===== config.mk =====
export PLATFORM = asap7
export DESIGN_NAME = pool1_maxpool_flat
export DESIGN_NICKNAME = d
export VERILOG_FILES = /design/src/rtl/lenet_pkg.sv /design/src/rtl/pool1_maxpool_if.sv /design/src/rtl/pool1_addr_gen.sv /design/src/rtl/pool1_maxpool.sv /design/src/flat_wrapper.sv
export SDC_FILE = /design/constraint.sdc
export NUM_CORES = 1
export LEC_CHECK = 0
export BUFFER_PORTS_ARGS = -buffer_cell BUFx2_ASAP7_75t_R
export CAP_MARGIN = 20
export CORE_MARGIN = 0.5
export CORE_UTILIZATION = 35
export CORNER = BC
export CTS_CLUSTER_DIAMETER = 15
export DETAILED_ROUTE_END_ITERATION = 8
export GPL_TIMING_DRIVEN = 0
export SLEW_MARGIN = 20
export SYNTH_ARGS = -nofsm -noshare
export SYNTH_HDL_FRONTEND = slang
export SYNTH_SLANG_ARGS = --single-unit
export TNS_END_PERCENT = 30

===== constraint.sdc =====
# times in ps, capacitances in fF
create_clock -name clk -period 1322 [get_ports clk]
set_input_delay 132.2 -clock clk [delete_from_list [all_inputs] [get_ports clk]]
set_output_delay 132.2 -clock clk [all_outputs]
set_load 2 [all_outputs]

===== src/rtl/lenet_pkg.sv =====
// Shared LeNet constants, sample type and pool1 FSM encoding; no logic, no latency.
// Stages using it stream at fixed rate with no backpressure.
package lenet_pkg;

    localparam int DW      = 16;
    localparam int IN_W    = 28;
    localparam int OUT_W   = 14;
    localparam int C2_W    = 10;
    localparam int N_MAPS  = 6;
    localparam int RD_LAT  = 2;
    localparam int RAW     = 10;
    localparam int WAW     = 8;
    localparam int IN_PIX  = IN_W * IN_W;
    localparam int OUT_PIX = OUT_W * OUT_W;

    typedef logic signed [DW-1:0] sample_t;

    typedef enum logic [1:0] {
        P1_IDLE  = 2'd0,
        P1_ISSUE = 2'd1,
        P1_DRAIN = 2'd2,
        P1_DONE  = 2'd3
    } pool1_state_t;

    typedef struct packed {
        logic       vld;
        logic [1:0] beat;
    } rd_tag_t;

    function automatic sample_t smax(input sample_t cur, input sample_t cand);
        return (cand > cur) ? cand : cur;
    endfunction

endpackage


===== src/rtl/pool1_maxpool_if.sv =====
// Frame control, shared f2 read port and f3 write port of the pool1 stage.
// Pure wiring: zero latency, no backpressure (fixed-rate RAM ports).
interface pool1_maxpool_if;
    import lenet_pkg::*;

    logic           start;
    logic [RAW-1:0] f2_raddr;
    sample_t        f2_1_rdata;
    sample_t        f2_2_rdata;
    sample_t        f2_3_rdata;
    sample_t        f2_4_rdata;
    sample_t        f2_5_rdata;
    sample_t        f2_6_rdata;
    logic           f3_wr_en;
    logic [WAW-1:0] f3_waddr;
    sample_t        f3_1_wdata;
    sample_t        f3_2_wdata;
    sample_t        f3_3_wdata;
    sample_t        f3_4_wdata;
    sample_t        f3_5_wdata;
    sample_t        f3_6_wdata;
    logic           busy;
    logic           done;

    modport master (
        input  start,
        input  f2_1_rdata, f2_2_rdata, f2_3_rdata, f2_4_rdata, f2_5_rdata, f2_6_rdata,
        output f2_raddr,
        output f3_wr_en, f3_waddr,
        output f3_1_wdata, f3_2_wdata, f3_3_wdata, f3_4_wdata, f3_5_wdata, f3_6_wdata,
        output busy, done
    );

    modport slave (
        output start,
        output f2_1_rdata, f2_2_rdata, f2_3_rdata, f2_4_rdata, f2_5_rdata, f2_6_rdata,
        input  f2_raddr,
        input  f3_wr_en, f3_waddr,
        input  f3_1_wdata, f3_2_wdata, f3_3_wdata, f3_4_wdata, f3_5_wdata, f3_6_wdata,
        input  busy, done
    );

endinterface


===== src/rtl/pool1_addr_gen.sv =====
// Walks 2x2 windows in raster order, one registered f2 address per advance (1-cycle update).
// No backpressure: advance is the only stall; clear restarts at window 0.
module pool1_addr_gen
    import lenet_pkg::*;
(
    input  logic           clk,
    input  logic           rst,
    input  logic           clear,
    input  logic           advance,
    output logic [RAW-1:0] raddr,
    output logic [1:0]     beat,
    output logic           last
);

    logic [3:0]     ocol;
    logic [3:0]     orow;
    logic [RAW-1:0] row_base;

    logic [1:0]     beat_n;
    logic [3:0]     ocol_n;
    logic [3:0]     orow_n;
    logic [RAW-1:0] row_base_n;
    logic [RAW-1:0] raddr_n;

    // row_base tracks 2*orow*IN_W so no multiplier is needed
    always_comb begin
        beat_n     = beat + 2'd1;
        ocol_n     = ocol;
        orow_n     = orow;
        row_base_n = row_base;
        if (beat == 2'd3) begin
            if (ocol == 4'(OUT_W - 1)) begin
                ocol_n     = '0;
                orow_n     = orow + 4'd1;
                row_base_n = row_base + RAW'(2 * IN_W);
            end else begin
                ocol_n = ocol + 4'd1;
            end
        end
        raddr_n = row_base_n
                + (beat_n[1] ? RAW'(IN_W) : '0)
                + RAW'({ocol_n, 1'b0})
                + RAW'(beat_n[0]);
    end

    always_ff @(posedge clk or posedge rst) begin
        if (rst) begin
            beat     <= '0;
            ocol     <= '0;
            orow     <= '0;
            row_base <= '0;
            raddr    <= '0;
        end else if (clear) begin
            beat     <= '0;
            ocol     <= '0;
            orow     <= '0;
            row_base <= '0;
            raddr    <= '0;
        end else if (advance) begin
            beat     <= beat_n;
            ocol     <= ocol_n;
            orow     <= orow_n;
            row_base <= row_base_n;
            raddr    <= raddr_n;
        end
    end

    assign last = (beat == 2'd3) && (ocol == 4'(OUT_W - 1)) && (orow == 4'(OUT_W - 1));

endmodule


===== src/rtl/pool1_maxpool.sv =====
// 2x2/stride-2 max pool over six 28x28 maps; first f3 write 6 cycles after start, done at +787.
// No backpressure: one f2 read per cycle, one f3 write every 4th cycle.
module pool1_maxpool
    import lenet_pkg::*;
(
    input  logic           clk,
    input  logic           rst,
    pool1_maxpool_if.master bus
);

    pool1_state_t   state;
    logic           busy_q;
    logic           done_q;
    logic           issue;
    logic           start_ok;
    logic           last;
    logic [1:0]     beat;

    rd_tag_t        tag_pipe [RD_LAT];
    rd_tag_t        smp;

    sample_t        rdata   [N_MAPS];
    sample_t        run_max [N_MAPS];
    sample_t        wdata   [N_MAPS];
    logic           wr_en;
    logic [WAW-1:0] waddr;
    logic [WAW-1:0] wcnt;

    assign issue    = (state == P1_ISSUE);
    assign start_ok = (state == P1_IDLE) && bus.start;

    pool1_addr_gen u_addr_gen (
        .clk     (clk),
        .rst     (rst),
        .clear   (start_ok),
        .advance (issue && !last),
        .raddr   (bus.f2_raddr),
        .beat    (beat),
        .last    (last)
    );

    assign rdata[0] = bus.f2_1_rdata;
    assign rdata[1] = bus.f2_2_rdata;
    assign rdata[2] = bus.f2_3_rdata;
    assign rdata[3] = bus.f2_4_rdata;
    assign rdata[4] = bus.f2_5_rdata;
    assign rdata[5] = bus.f2_6_rdata;

    // Beat tag travels with the address so it lines up with returning RAM data
    always_ff @(posedge clk or posedge rst) begin
        if (rst) begin
            for (int i = 0; i < RD_LAT; i++) begin
                tag_pipe[i] <= '0;
            end
        end else begin
            tag_pipe[0] <= '{vld: issue, beat: beat};
            for (int i = 1; i < RD_LAT; i++) begin
                tag_pipe[i] <= tag_pipe[i-1];
            end
        end
    end

    assign smp = tag_pipe[RD_LAT-1];

    always_ff @(posedge clk or posedge rst) begin
        if (rst) begin
            for (int n = 0; n < N_MAPS; n++) begin
                run_max[n] <= '0;
                wdata[n]   <= '0;
            end
            wr_en <= 1'b0;
            waddr <= '0;
            wcnt  <= '0;
        end else begin
            wr_en <= 1'b0;
            if (start_ok) begin
                wcnt <= '0;
            end
            if (smp.vld) begin
                for (int n = 0; n < N_MAPS; n++) begin
                    case (smp.beat)
                        2'd0:    run_max[n] <= rdata[n];
                        2'd3:    wdata[n]   <= smax(run_max[n], rdata[n]);
                        default: run_max[n] <= smax(run_max[n], rdata[n]);
                    endcase
                end
                if (smp.beat == 2'd3) begin
                    wr_en <= 1'b1;
                    waddr <= wcnt;
                    wcnt  <= wcnt + 1'b1;
                end
            end
        end
    end

    always_ff @(posedge clk or posedge rst) begin
        if (rst) begin
            state  <= P1_IDLE;
            busy_q <= 1'b0;
            done_q <= 1'b0;
        end else begin
            case (state)
                P1_IDLE: begin
                    done_q <= 1'b0;
                    if (bus.start) begin
                        state  <= P1_ISSUE;
                        busy_q <= 1'b1;
                    end
                end
                P1_ISSUE: begin
                    if (last) begin
                        state <= P1_DRAIN;
                    end
                end
                P1_DRAIN: begin
                    if (wr_en && (waddr == WAW'(OUT_PIX - 1))) begin
                        state  <= P1_DONE;
                        busy_q <= 1'b0;
                        done_q <= 1'b1;
                    end
                end
                default: begin
                    state  <= P1_IDLE;
                    done_q <= 1'b0;
                end
            endcase
        end
    end

    assign bus.busy       = busy_q;
    assign bus.done       = done_q;
    assign bus.f3_wr_en   = wr_en;
    assign bus.f3_waddr   = waddr;
    assign bus.f3_1_wdata = wdata[0];
    assign bus.f3_2_wdata = wdata[1];
    assign bus.f3_3_wdata = wdata[2];
    assign bus.f3_4_wdata = wdata[3];
    assign bus.f3_5_wdata = wdata[4];
    assign bus.f3_6_wdata = wdata[5];

endmodule

===== src/flat_wrapper.sv =====
// flat-port wrapper written by rule: the top's interface ports become plain ports
module pool1_maxpool_flat import lenet_pkg::*;
  (clk, rst, bus_start, bus_f2_1_rdata, bus_f2_2_rdata, bus_f2_3_rdata, bus_f2_4_rdata, bus_f2_5_rdata, bus_f2_6_rdata, bus_f2_raddr, bus_f3_wr_en, bus_f3_waddr, bus_f3_1_wdata, bus_f3_2_wdata, bus_f3_3_wdata, bus_f3_4_wdata, bus_f3_5_wdata, bus_f3_6_wdata, bus_busy, bus_done);
  pool1_maxpool_if bus_i ();
  input  logic clk;
  input  logic rst;
  input wire logic [$bits(bus_i.start)-1:0] bus_start;
  input wire logic [$bits(bus_i.f2_1_rdata)-1:0] bus_f2_1_rdata;
  input wire logic [$bits(bus_i.f2_2_rdata)-1:0] bus_f2_2_rdata;
  input wire logic [$bits(bus_i.f2_3_rdata)-1:0] bus_f2_3_rdata;
  input wire logic [$bits(bus_i.f2_4_rdata)-1:0] bus_f2_4_rdata;
  input wire logic [$bits(bus_i.f2_5_rdata)-1:0] bus_f2_5_rdata;
  input wire logic [$bits(bus_i.f2_6_rdata)-1:0] bus_f2_6_rdata;
  output wire logic [$bits(bus_i.f2_raddr)-1:0] bus_f2_raddr;
  output wire logic [$bits(bus_i.f3_wr_en)-1:0] bus_f3_wr_en;
  output wire logic [$bits(bus_i.f3_waddr)-1:0] bus_f3_waddr;
  output wire logic [$bits(bus_i.f3_1_wdata)-1:0] bus_f3_1_wdata;
  output wire logic [$bits(bus_i.f3_2_wdata)-1:0] bus_f3_2_wdata;
  output wire logic [$bits(bus_i.f3_3_wdata)-1:0] bus_f3_3_wdata;
  output wire logic [$bits(bus_i.f3_4_wdata)-1:0] bus_f3_4_wdata;
  output wire logic [$bits(bus_i.f3_5_wdata)-1:0] bus_f3_5_wdata;
  output wire logic [$bits(bus_i.f3_6_wdata)-1:0] bus_f3_6_wdata;
  output wire logic [$bits(bus_i.busy)-1:0] bus_busy;
  output wire logic [$bits(bus_i.done)-1:0] bus_done;
  assign bus_i.start = bus_start;
  assign bus_i.f2_1_rdata = bus_f2_1_rdata;
  assign bus_i.f2_2_rdata = bus_f2_2_rdata;
  assign bus_i.f2_3_rdata = bus_f2_3_rdata;
  assign bus_i.f2_4_rdata = bus_f2_4_rdata;
  assign bus_i.f2_5_rdata = bus_f2_5_rdata;
  assign bus_i.f2_6_rdata = bus_f2_6_rdata;
  assign bus_f2_raddr = bus_i.f2_raddr;
  assign bus_f3_wr_en = bus_i.f3_wr_en;
  assign bus_f3_waddr = bus_i.f3_waddr;
  assign bus_f3_1_wdata = bus_i.f3_1_wdata;
  assign bus_f3_2_wdata = bus_i.f3_2_wdata;
  assign bus_f3_3_wdata = bus_i.f3_3_wdata;
  assign bus_f3_4_wdata = bus_i.f3_4_wdata;
  assign bus_f3_5_wdata = bus_i.f3_5_wdata;
  assign bus_f3_6_wdata = bus_i.f3_6_wdata;
  assign bus_busy = bus_i.busy;
  assign bus_done = bus_i.done;
  pool1_maxpool u_core (.clk(clk), .rst(rst), .bus(bus_i));
endmodule

== After elaboration in Yosys (flattened, before gate mapping) ==
Index checks and enable logic that the tools add are counted.

* $add $sub $neg: 8
* Magnitude comparators: 6
* Equal/unequal tests: 10
* Mux-type cells: 43
* Bitwise operators: 2
* Reductions and logical operators: 18

{| class="wikitable"
|+ Operators with widths
! operator !! count
|-
| 16-bit case mux with 2 select lines || 6
|-
| 16-bit greater-than comparator || 6
|-
| 16-bit two-way mux || 6
|-
| 10-bit two-way mux || 6
|-
| 4-bit two-way mux || 8
|-
| 8-bit two-way mux || 3
|-
| 10-bit by 5-bit adder with 10-bit output || 2
|-
| 10-bit by 1-bit adder with 10-bit output || 1
|-
| 10-bit by 6-bit adder with 10-bit output, second input constant || 1
|-
| 2-bit two-way mux || 5
|-
| 3-bit AND reduction || 3
|-
| 4-bit by 1-bit adder with 4-bit output, second input constant || 2
|-
| 8-bit by 1-bit adder with 8-bit output, second input constant || 1
|-
| 4-bit equality test, second input constant || 2
|-
| 8-bit equality test, second input constant || 1
|-
| 2-bit nonzero test || 4
|-
| 2-bit equality test, second input constant || 3
|-
| 2-bit case mux with 3 select lines || 1
|-
| 2-bit AND reduction || 3
|-
| 1-bit logical AND || 5
|-
| 1-bit two-way mux || 5
|-
| 5-bit two-way mux || 1
|-
| 2-bit zero test || 2
|-
| 2-bit != test, second input constant || 2
|-
| 6 further kinds || 8
|}

* Register bits after elaboration: 249
* Output and inout port bits: 117
* Logic and storage cells: 114

== Logic depth before layout (Yosys ltp) ==
Gate-level depths: netlist of the first run.

* Word-level depth: 8
* Gate-level depth with buffers: 12

== Hierarchy ==
A second synthesis of the first run with hierarchy kept.

* Cell total of the unflattened synthesis: 2085
* Area, all modules: 273.652 µm²

{| class="wikitable"
|+ By module, submodules not included
! module !! times used !! cells each !! area each (µm²) !! sequential area each (µm²)
|-
| pool1_maxpool || 1 || 1897 || 247.743 || 83.019
|-
| pool1_addr_gen || 1 || 188 || 25.909 || 10.235
|}

== Least setup slack after synthesis of the first run ==
Ideal clock, no wire load.

* Path type: register -> register
* From: register u_core.u_addr_gen.beat[0]
* To: register u_core.u_addr_gen.raddr[6]
* Library setup time: 15.2 ps
* Arrival time: 315.4 ps
* Data required time: 1306.8 ps
* Path slack: 991.4 ps
* Stages on the path, launching flop included: 12
* Clock period less this slack: 330.6 ps
* Path through: DFFASRHQNx1 > BUFx6f > NOR3x1 > AND3x1 > XOR2x2 > FAx1 > FAx1 > FAx1 > INVx1 > FAx1 > XNOR2x2 > OAI21x1

* Longest elaborated chain between the ends: 7
* Elaborated cells on any way between the ends: 15

{| class="wikitable"
|+ RTL lines
! element !! RTL line !! source
|-
| from (decl) || pool1_addr_gen.sv:11 || <nowiki>output logic [1:0] beat,</nowiki>
|-
| from (signal assigned) || pool1_addr_gen.sv:60 || <nowiki>beat <= beat_n;</nowiki>
|-
| 2-bit by 1-bit adder with 2-bit output / 2-bit equality test (equally long branches) || pool1_addr_gen.sv:27, pool1_addr_gen.sv:31, pool1_addr_gen.sv:68 ||
|-
| 5-bit two-way mux / 10-bit two-way mux (equally long branches) || pool1_addr_gen.sv:41, pool1_addr_gen.sv:31 ||
|-
| 10-bit by 5-bit adder with 10-bit output || pool1_addr_gen.sv:41 || <nowiki>+ (beat_n[1] ? RAW'(IN_W) : '0)</nowiki>
|-
| 10-bit by 5-bit adder with 10-bit output || pool1_addr_gen.sv:42 || <nowiki>+ RAW'({ocol_n, 1'b0})</nowiki>
|-
| 10-bit by 1-bit adder with 10-bit output || pool1_addr_gen.sv:43 || <nowiki>+ RAW'(beat_n[0]);</nowiki>
|-
| 10-bit two-way mux || pool1_addr_gen.sv:59 || <nowiki>end else if (advance) begin</nowiki>
|-
| 10-bit two-way mux || pool1_addr_gen.sv:53 || <nowiki>end else if (clear) begin</nowiki>
|-
| to (signal assigned) || pool1_addr_gen.sv:64 || <nowiki>raddr <= raddr_n;</nowiki>
|-
| to (decl) || pool1_addr_gen.sv:10 || <nowiki>output logic [RAW-1:0] raddr,</nowiki>
|}

Several ways; a longest one is shown, not always the timed one. The select of a mux whose other input is x is not followed.
A chain may end at the register's enable or synchronous reset.

== Final worst setup path of the first run ==
Same ends and word-level chain as after synthesis.

==> flow_summary.yaml, run 1 <==
grt:
  grt.overflow.total: 0
  grt_usage: 0.105
  grt_start_max_net_pins: 47
  grt_pass1_wl_um: 12500
  grt_pass1_vias: 22514
clock_tree:
  cts_tree: "done"
  cts-resized-gates: 0
  cts_buffers: 17
  holdBufCountCts: 0
  h-tree-depth: 1
  clock_sinks: 246
  post-cts-setup-buffers: 0
  cts_buffer_depth: 3
  insertion_delay_ps: 70
  clk_pin_slew_ps: 15
  root_buffer: "BUFx8"
critical_path:
  r2r-start: "u_core.u_addr_gen.beat[0]"
  cp_slowest_cell: "FAx1"
  cp_top_family: "adder cells"
  worst-path-buf-inv: 2
  r2r_setup_slack_ps: 972
  r2r_end: "u_core.u_addr_gen.raddr[6]"
  max_stage_delay_ps: 47
  required_ps: 1377
  startpoint_type: "flop"
  crit_top_cell: "FAx1"
  crit_fanout: 8
  worstPathCellList: "BUFx6f, NOR3x1, AND3x1, XOR2x2, FAx1, FAx1, FAx1, INVx1, FAx1, XNOR2x2, OAI21x1"
  endpoint_kind: "flop"
  worst-endpoint-arrival_ps: 405
  rr_worst_depth: 11
  crit_type: "reg2reg"
route:
  m2_length_um: 3140
  totalWireLength_um: 8340
  vias: 24634
  wl_per_cell_um: 2.68
  wl_m3_um: 4180
  firstDrtPassIters: 5
  drc: 0
  via_per_inst: 7.91
  drt_iter0_markers: 583
  antenna_left: 0
  dr_wl_m4_um: 788
die:
  die_x_um: 30.4
  ios: 216
  core_um2: 855
  dieArea_um2: 924
  initial_utilization: 0.354
  die_y_um: 30.4
  rows: 108
worst_hold_path:
  hold_start: "u_core.tag_pipe[3]"
  hold_depth: 1
  holdPathEnd: "u_core.smp[0]"
  min-delay-path-class: "reg2reg"
synth:
  yosysSeqAreaShare: 0.308
  ys_warn_count: 1
  ys.flop_type: "DFFASRHQNx1"
  synthesis.area_um2: 302
  synth_cells: 2349
  synth_cell_types: 46
  ys_seq_elements: 246
  ys_async_sr_fraction: 1.00
  syn_avg_cell_area_um2: 0.129
sta:
  grt_setup_unrepaired: "no"
  slew_headroom: 0.659
  fin_crit_sh: 0.265
  tns_ps: 0
  slew_violations: 0
  period_minus_slack_ps: 350
  worst_pin_slew_ps: 109
  setup_ws_ps: 972
  holdWs_ps: 27.2
  setup_viol: 0
  fmax_mhz: 2860
  timing_hold_violations_final: 0
  finClkSkew_ps: 8.32
run_status:
  status: "completed"
cells_and_area:
  nNetsFinal: 2938
  antenna_cells: 0
  area_growth_pct: 14.1
  postLayoutCoreUtil: 0.404
  layout-drive-gt1-share: 0.367
  fill_cells: 4285
placed_design:
  pre_cts_slack_ps: 974
  gp_congestion: 0.592
  dp_hpwl_um: 6450
  port_buffers: 215
run:
  maxCapViolCount: 0
power:
  total_power_uw: 2280
  p_leak_uw: 0.183
  irDropWorstVdd_mv: 1.81
  p_per_area_nw_per_um2: 6610
[synthesized netlist by cell type, types with 19 or more instances]
master	instances	share of area
AND2x2	97	0.028
AND3x1	169	0.049
AND4x1	19	0.0064
AO211x2	60	0.046
AO21x1	33	0.0095
AOI221x1	78	0.053
AOI22x1	83	0.040
BUFx2	170	0.041
DFFASRHQNx1	246	0.31
INVx1	370	0.054
NAND2x1	52	0.015
NOR2x1	54	0.016
OA211x2	158	0.061
OA21x2	29	0.0098
OAI21x1	30	0.012
OR2x2	113	0.033
OR3x1	253	0.073
OR4x1	111	0.037
XOR2x2	71	0.038
[power by group]
part | total (uW) | internal (uW) | switching, uW
Clock | 239 | 126 | 113
Combinational | 1400 | 686 | 711
Sequential | 645 | 481 | 164
[worst register-to-register path, delay by kind of cell, from the launching register on]
kind / cells / stage delay [ps]
adders and majority gates: 4 / 132
xor gates and xnor gates: 2 / 66
and+or+nand+nor: 2 / 54
DFF: 1 / 42
buffers and inverters: 2 / 34
AOI/OAI and AO/OA: 1 / 9
[cell families after synthesis]
logic type	share of synthesized area
compound gates	0.260
xor+xnor	0.0451
fa+ha+maj	0.00988
buf+inv	0.108
flops	0.308
other cells	0.000289
simple gates	0.269
[worst max-delay path by stage]
| stage | slack (ps) | startpoint | end | depth (start not counted) |
|---|---|---|---|---|
| global placement | 530 | rst | u_core.bus.f3_6_wdata[1] | 2 |
| detailed placement | 974 | u_core.u_addr_gen.beat[0] | u_core.u_addr_gen.raddr[6] | 11 |
| floorplan | 722 | rst | u_core.bus.busy | 1 |
| CTS | 972 | u_core.u_addr_gen.beat[0] | u_core.u_addr_gen.raddr[6] | 11 |
| finish | 972 | u_core.u_addr_gen.beat[0] | u_core.u_addr_gen.raddr[6] | 11 |
| global route | 959 | u_core.u_addr_gen.beat[0] | u_core.u_addr_gen.raddr[6] | 11 |
[layout by cell type (no fill, tap or decap), drive strengths merged, types with 3 or more instances in the layout]
| cell | count |
|---|---|
| DFFASRHQN | 246 |
| AO221 | 10 |
| XOR2 | 71 |
| BUF | 449 |
| AO22 | 13 |
| OA211 | 158 |
| OR3 | 255 |
| NAND2 | 52 |
| AO31 | 3 |
| AND5 | 11 |
| NOR3 | 4 |
| OAI21 | 30 |
| TIEHI | 246 |
| OR2 | 113 |
| NOR2 | 54 |
| AO211 | 60 |
| AND3 | 169 |
| FA | 5 |
| AND4 | 19 |
| MAJ | 15 |
| AND2 | 97 |
| OA21 | 29 |
| AO21 | 33 |
| NAND3 | 3 |
| INV | 377 |
| AOI21 | 10 |
| AOI221 | 78 |
| AOI22 | 83 |
| OR4 | 112 |
| XNOR2 | 14 |
| OA22 | 18 |
[registers in the layout, summed over array words and instances (netlist names), 7 cells and up]
register / cells
u_core.wcnt: 8
u_core.bus.f3_4_wdata: 16
u_core.bus.f3_5_wdata: 16
u_core.run_max: 96
u_core.bus.f3_2_wdata: 16
u_core.bus.f3_3_wdata: 16
u_core.bus.f3_waddr: 8
u_core.u_addr_gen.row_base: 7
u_core.u_addr_gen.raddr: 10
u_core.bus.f3_1_wdata: 16
u_core.bus.f3_6_wdata: 16
[final cells by class]
type / instances / area (um^2) / share of cell area
multi-input combinational: 1526 / 177 / 0.511
sequential: 246 / 93.3 / 0.270
timing repair buffer: 221 / 17.6 / 0.0510
buffer: 205 / 16.3 / 0.0474
inverter: 370 / 16.2 / 0.0470
tie: 247 / 10.8 / 0.0313
tap: 271 / 7.90 / 0.0229
clock buffer: 23 / 5.82 / 0.0169
clock inverter: 7 / 0.700 / 0.00203
[per-stage QoR]
stage          area (um^2)  cells
6_report               345   3116
5_1_grt                345   3116
4_1_cts                345   3116
3_5_place_dp           339   3086
3_3_place_gp           337   3080
2_1_floorplan          313   2594
[metal layers]
layer | GRT usage | share of wire
M7 | 0 | 0
M6 | 0 | 0
M5 | 0.0199 | 0.027
M4 | 0.0229 | 0.094
M3 | 0.222 | 0.50
M2 | 0.245 | 0.38
(Power assumes the default switching activity.)
==> run 2, diff against run 1 <==
ABC_AREA = 1   (was default)
clock period = 300 ps   (was 1322 ps; I/O delays follow)
==> run 2 against run 1 <==
Against the previous run: the flow now finishes with violations (negative setup slack); synthesized cell count is 11% lower; core utilization is 1.7 points higher; global-route usage is 1.2 points lower; fmax is 8.6% higher; worst hold slack worse by 25 ps; worst setup slack worse by 990 ps; cell area is 7.1% lower; combinational power is 17% lower; clock-buffer cell count stayed put; critical endpoint unchanged; largest cell class unchanged.
==> flow_summary.yaml, run 2 <==
sta:
  holdWs_ps: 2.37
  setup_viol: 5
  period_minus_slack_ps: 322
  timing_hold_violations_final: 0
  slew_violations: 0
  finClkSkew_ps: 7.36
  slew_headroom: 0.493
  setup_ws_ps: -22.4
  worst_pin_slew_ps: 162
  fin_crit_sh: 1.07
  fmax_mhz: 3100
  grt_setup_unrepaired: "yes"
  tns_ps: -63.2
synth:
  ys_warn_count: 1
  yosysTopAreaCell: "DFFASRHQNx1"
  synth.top_cell.area_share: 0.346
  yosys-top-cells-area: "DFFASRHQNx1 35%, NAND2x1 10%, AOI21x1 9.5%, OAI21x1 8.4%, NOR2x1 5.6%"
  ys_seq_elements: 246
  yosysSeqAreaShare: 0.346
  synthesis.area_um2: 269
  yosysMostFrequentCell: "INVx1"
  syn_avg_cell_area_um2: 0.128
  synth_cells: 2095
  synth_cell_types: 42
  synth_top_cells_by_count: "342 x INVx1, 315 x NAND2x1, 246 x DFFASRHQNx1"
  ys_async_sr_fraction: 1.00
  ys.flop_type: "DFFASRHQNx1"
critical_path:
  critPathLaunch: "u_core.u_addr_gen.ocol[0]"
  cp_slowest_cell: "DFFASRHQNx1"
  crit_fanout: 3
  r2r-start: "u_core.u_addr_gen.ocol[0]"
  required_ps: 354
  worstPathCellList: "BUFx3, OR5x1, AND3x1, INVx1, FAx1, FAx1, FAx1, INVx1, FAx1, XOR2x2, AO32x1"
  startpoint_type: "flop"
  max_stage_delay_ps: 48
  crit_top_cell: "FAx1"
  worst-endpoint-arrival_ps: 376
  crit_type: "reg2reg"
  endpoint_kind: "flop"
route:
  antenna_left: 0
  firstDrtPassIters: 4
  totalWireLength_um: 6400
  via_per_inst: 6.70
  wl_per_cell_um: 2.15
  drc: 0
  drt_iter0_markers: 326
  vias: 19974
placed_design:
  port_buffers: 215
  place_area_um2: 304
  dp.cells: 2814
  dp_hpwl_um: 4700
  pre_cts_slack_ps: -56.9
  gp_congestion: 0.557
power:
  irDropWorstVdd_mv: 5.44
  p_leak_uw: 0.180
  p_per_area_nw_per_um2: 10600
cells_and_area:
  final_common_cell: "BUFx2"
  layout-drive-gt1-share: 0.257
  stdcell_count: 2979
  regArea_um2: 93.3
  multi_input_area_um2: 153
  largest_register_ffs: 96
  regMostFlops: "u_core.run_max"
  antenna_cells: 0
  area_growth_pct: 19.1
  final_cell_mix: "401 x BUFx2, 338 x INVx1, 314 x NAND2x1"
  nNetsFinal: 2816
  finalInstanceArea_um2: 321
  fill_cells: 3842
run_status:
  violations: "negative setup slack"
  status: "finished, violations left"
worst_hold_path:
  min-delay-path-class: "in2reg"
  hold_start: "bus_f2_1_rdata[8]"
die:
  core_um2: 761
  initial_utilization: 0.354
  die_x_um: 28.7
  dieArea_um2: 826
  rows: 102
  die_y_um: 28.7
  ios: 216
grt:
  gr-max-usage-layer: "M2"
  grt_pass1_wl_um: 10000
  grt_usage: 0.0936
  grt_start_max_net_pins: 79
  m4_usage: 0.0157
  use_m2: 0.215
  grt.overflow.total: 0
  grt_pass1_vias: 19127
  grt_util_m3: 0.206
clock_tree:
  root_buffer: "BUFx8"
  h-tree-depth: 1
  cts_buffers: 17
  insertion_delay_ps: 68
  clk_pin_slew_ps: 17
  cts_tree: "done"
  cts_buffer_depth: 3
  clock_sinks: 246
run:
  maxCapViolCount: 0
run 2: power by group:
group	total [uW]	switching [uW]	internal, uW
clock network	1020	492	523
logic	1160	685	472
registers	1230	68.0	1160
total	3400	1250	2160
run 2: stage by stage:
stage | util | power [uW]
global route | 0.421 | 3530
CTS | 0.421 | 3430
detailed placement | 0.399 | 2380
global placement | 0.398 | 2380
finish | 0.421 | 3400
floorplan | - | 2140
run 2: cell families after synthesis:
family,share of synthesized area
DFF,0.346
other,0.000325
buffers and inverters,0.0858
AOI/OAI and AO/OA,0.244
adders and majority gates,0.0131
xor gates and xnor gates,0.0512
and+or+nand+nor,0.259
run 2: final timing paths:
| kind | end | slack (ps) | depth (start not counted) |
|---|---|---|---|
| worst min-delay path | u_core.run_max[88] | 2 | 5 |
| worst min register to register | u_core.smp[0] | 29 | 1 |
| max in group asynchronous | u_core.run_max[5] | 182 | 7 |
| worst max register to register | u_core.u_addr_gen.raddr[6] | -22 | 11 |
| min in group asynchronous | u_core.run_max[91] | 11 | 5 |
| worst max-delay path | u_core.u_addr_gen.raddr[6] | -22 | 11 |
run 2: cell type report:
cell class,instances,area share
repair buffers,353,0.0833
tie cells,247,0.0337
clock buffers,23,0.0173
well taps,256,0.0233
multi-input cells,1406,0.477
plain buffers,89,0.0233
flip-flops and latches,246,0.291
clock inverters,7,0.00200
inverters,352,0.0492
run 2: worst max-delay path: cells and delay by family (launching register included):
family / cells / cell delay, ps
buffers and inverters: 3 / 45
AOI/OAI and AO/OA: 1 / 17
adders and majority gates: 4 / 118
DFF: 1 / 48
xor gates and xnor gates: 1 / 28
and+or+nand+nor: 2 / 51
run 2: layer usage:
metal  vias up  wire [um]
M2       11295       2500
M4         172        426
M7           -          0
M6           0          0
M3         890       3320
M5           0        155
M1        7617          -
run 2: repair_timing:
item                                    in CTS  in global routing
endpoints found under the setup margin       9                  5
hold buffers                               120                  2
hold endpoints to repair                   227                  2
resized for setup                            8                  0
pin swaps                                   13                  1
setup buffers                               13                  0
==> run 3, diff against run 2 <==
REMOVE_ABC_BUFFERS = 1   (was default)
==> run 3 against run 2 <==
Against the previous run: the flow still finishes with violations (negative setup slack); fmax increased by 0.44%; cell area increased by 0.36%; non-clock buffer count decreased by 57; first-iteration DRC count decreased by 12%; clock power increased by 9%; core utilization increased by 0.15 points; die area unchanged; combinational power about the same; power increased by 3.0%; via count decreased by 1.8%; highest routed layer unchanged.
==> flow_summary.yaml, run 3 (synthesis results as in run 2) <==
sta:
  finClkSkew_ps: 7.31
  tns_ps: -116
  slew_headroom: 0.366
  fin_crit_sh: 1.07
  setup_viol: 18
  setup_ws_ps: -21.0
  grt_setup_unrepaired: "yes"
  slew_violations: 0
  timing_hold_violations_final: 0
  holdWs_ps: 4.02
  fmax_mhz: 3110
  period_minus_slack_ps: 321
  worst_pin_slew_ps: 203
die:
  core_um2: 761
  initial_utilization: 0.354
  ios: 216
  dieArea_um2: 826
  die_y_um: 28.7
  die_x_um: 28.7
  rows: 102
cells_and_area:
  antenna_cells: 0
  layout-drive-gt1-share: 0.243
  final_common_cell: "BUFx2"
  multi_input_area_um2: 153
  largest_register_ffs: 96
  finalInstanceArea_um2: 322
  final_cell_mix: "337 x BUFx2, 335 x INVx1, 314 x NAND2x1"
  area_growth_pct: 19.6
  nNetsFinal: 2759
  fill_cells: 3763
  regArea_um2: 93.3
  regMostFlops: "u_core.run_max"
route:
  via_per_inst: 6.71
  firstDrtPassIters: 3
  drc: 0
  antenna_left: 0
  drt_iter0_markers: 288
  wl_per_cell_um: 2.08
  totalWireLength_um: 6070
  vias: 19606
critical_path:
  r2r_setup_slack_ps: -21
  startpoint_type: "flop"
  r2r_end: "u_core.wcnt[0]"
  endpoint_kind: "flop"
  worst-endpoint-arrival_ps: 372
  crit_type: "reg2reg"
  required_ps: 351
  crit_fanout: 61
  crit_end: "u_core.wcnt[0]"
  critPathLaunch: "u_core.smp[2]"
  rr_worst_depth: 6
  r2r-start: "u_core.smp[2]"
placed_design:
  pre_cts_slack_ps: -60.8
  gp_congestion: 0.533
  port_buffers: 215
  dp_hpwl_um: 4290
  place_area_um2: 303
grt:
  grt.overflow.total: 0
  grt_pass1_wl_um: 9550
  grt_pass1_vias: 19010
  grt_usage: 0.0881
  grt_start_max_net_pins: 62
power:
  seqPwrFrac: 0.351
  irDropWorstVdd_mv: 5.78
  sw_frac_of_total: 0.357
  p_leak_uw: 0.184
  p_sw_uw: 1250
  total_power_uw: 3500
  p_per_area_nw_per_um2: 10900
  comb_power_share: 0.332
  power.internal_uw: 2250
  pwr-share-clk: 0.317
run_status:
  violations: "negative setup slack"
  status: "finished, violations left"
worst_hold_path:
  min-delay-path-class: "in2reg"
clock_tree:
  root_buffer: "BUFx8"
  insertion_delay_ps: 68
  h-tree-depth: 1
  clock_sinks: 246
  clk_pin_slew_ps: 17
  cts_buffers: 17
  cts_buffer_depth: 3
  cts_tree: "done"
run:
  maxCapViolCount: 0
[run 3: area by class of cell]
cell class | count | area share
Multi-Input combinational cell | 1406 | 0.476
Sequential cell | 246 | 0.290
Timing Repair Buffer | 385 | 0.105
Inverter | 352 | 0.0495
Tie cell | 247 | 0.0336
Tap cell | 256 | 0.0232
Clock buffer | 24 | 0.0199
Clock inverter | 5 | 0.00285
[run 3: repair_timing]
| action | 4_1_cts | 5_1_grt |
|---|---|---|
| setup endpoints to repair | 97 | 86 |
| setup buffers | 14 | 6 |
| resized for setup | 8 | 18 |
| gates cloned | 0 | 3 |
| hold buffers | 122 | 0 |
| pin swaps | 14 | 2 |
| hold endpoints to repair | 199 | 0 |
[run 3: how the worst min path moves through the flow]
stage	from	to	slack, ps	depth (start not counted)
floorplan	u_core.tag_pipe[3]	u_core.smp[0]	31	1
global route	bus_f2_6_rdata[15]	u_core.bus.f3_6_wdata[15]	2	4
detailed placement	u_core.tag_pipe[3]	u_core.smp[0]	31	1
finish	bus_f2_5_rdata[15]	u_core.bus.f3_5_wdata[15]	4	4
global placement	u_core.tag_pipe[4]	u_core.smp[1]	31	1
CTS	bus_f2_2_rdata[12]	u_core.run_max[76]	0.06	5
[run 3: per-stage QoR]
step | utilization | std cells
final | 0.423 | 2921
after global routing | 0.423 | 2921
after CTS | 0.421 | 2914
after detailed placement | 0.398 | 2749
after global placement | 0.388 | 2722
after floorplan | - | 2251
[run 3: worst max-delay path: stages, from the launching register on]
cell	delay, ps
DFFASRHQNx1	51
INVx2	21
AND2x6	34
BUFx16f	28
INVx5	43
AND3x1	28
AO21x1	12
[run 3: layer usage]
metal / global-route usage / wire length (um) / up-vias
M5: 0.0159 / 178 / 0
M4: 0.0148 / 361 / 163
M2: 0.206 / 2430 / 11108
M7: 0 / 0 / -
M3: 0.190 / 3110 / 832
M1: - / - / 7503
M6: 0 / 0 / 0
[run 3: power by group through the flow]
stage                     clock [uW]  sequential [uW]  combinational [uW]
after floorplan                    0             1270                 882
after global placement             0             1290                1120
after detailed placement           0             1250                1130
after CTS                       1130             1230                1170
after global routing            1170             1230                1230
final                           1110             1230                1160
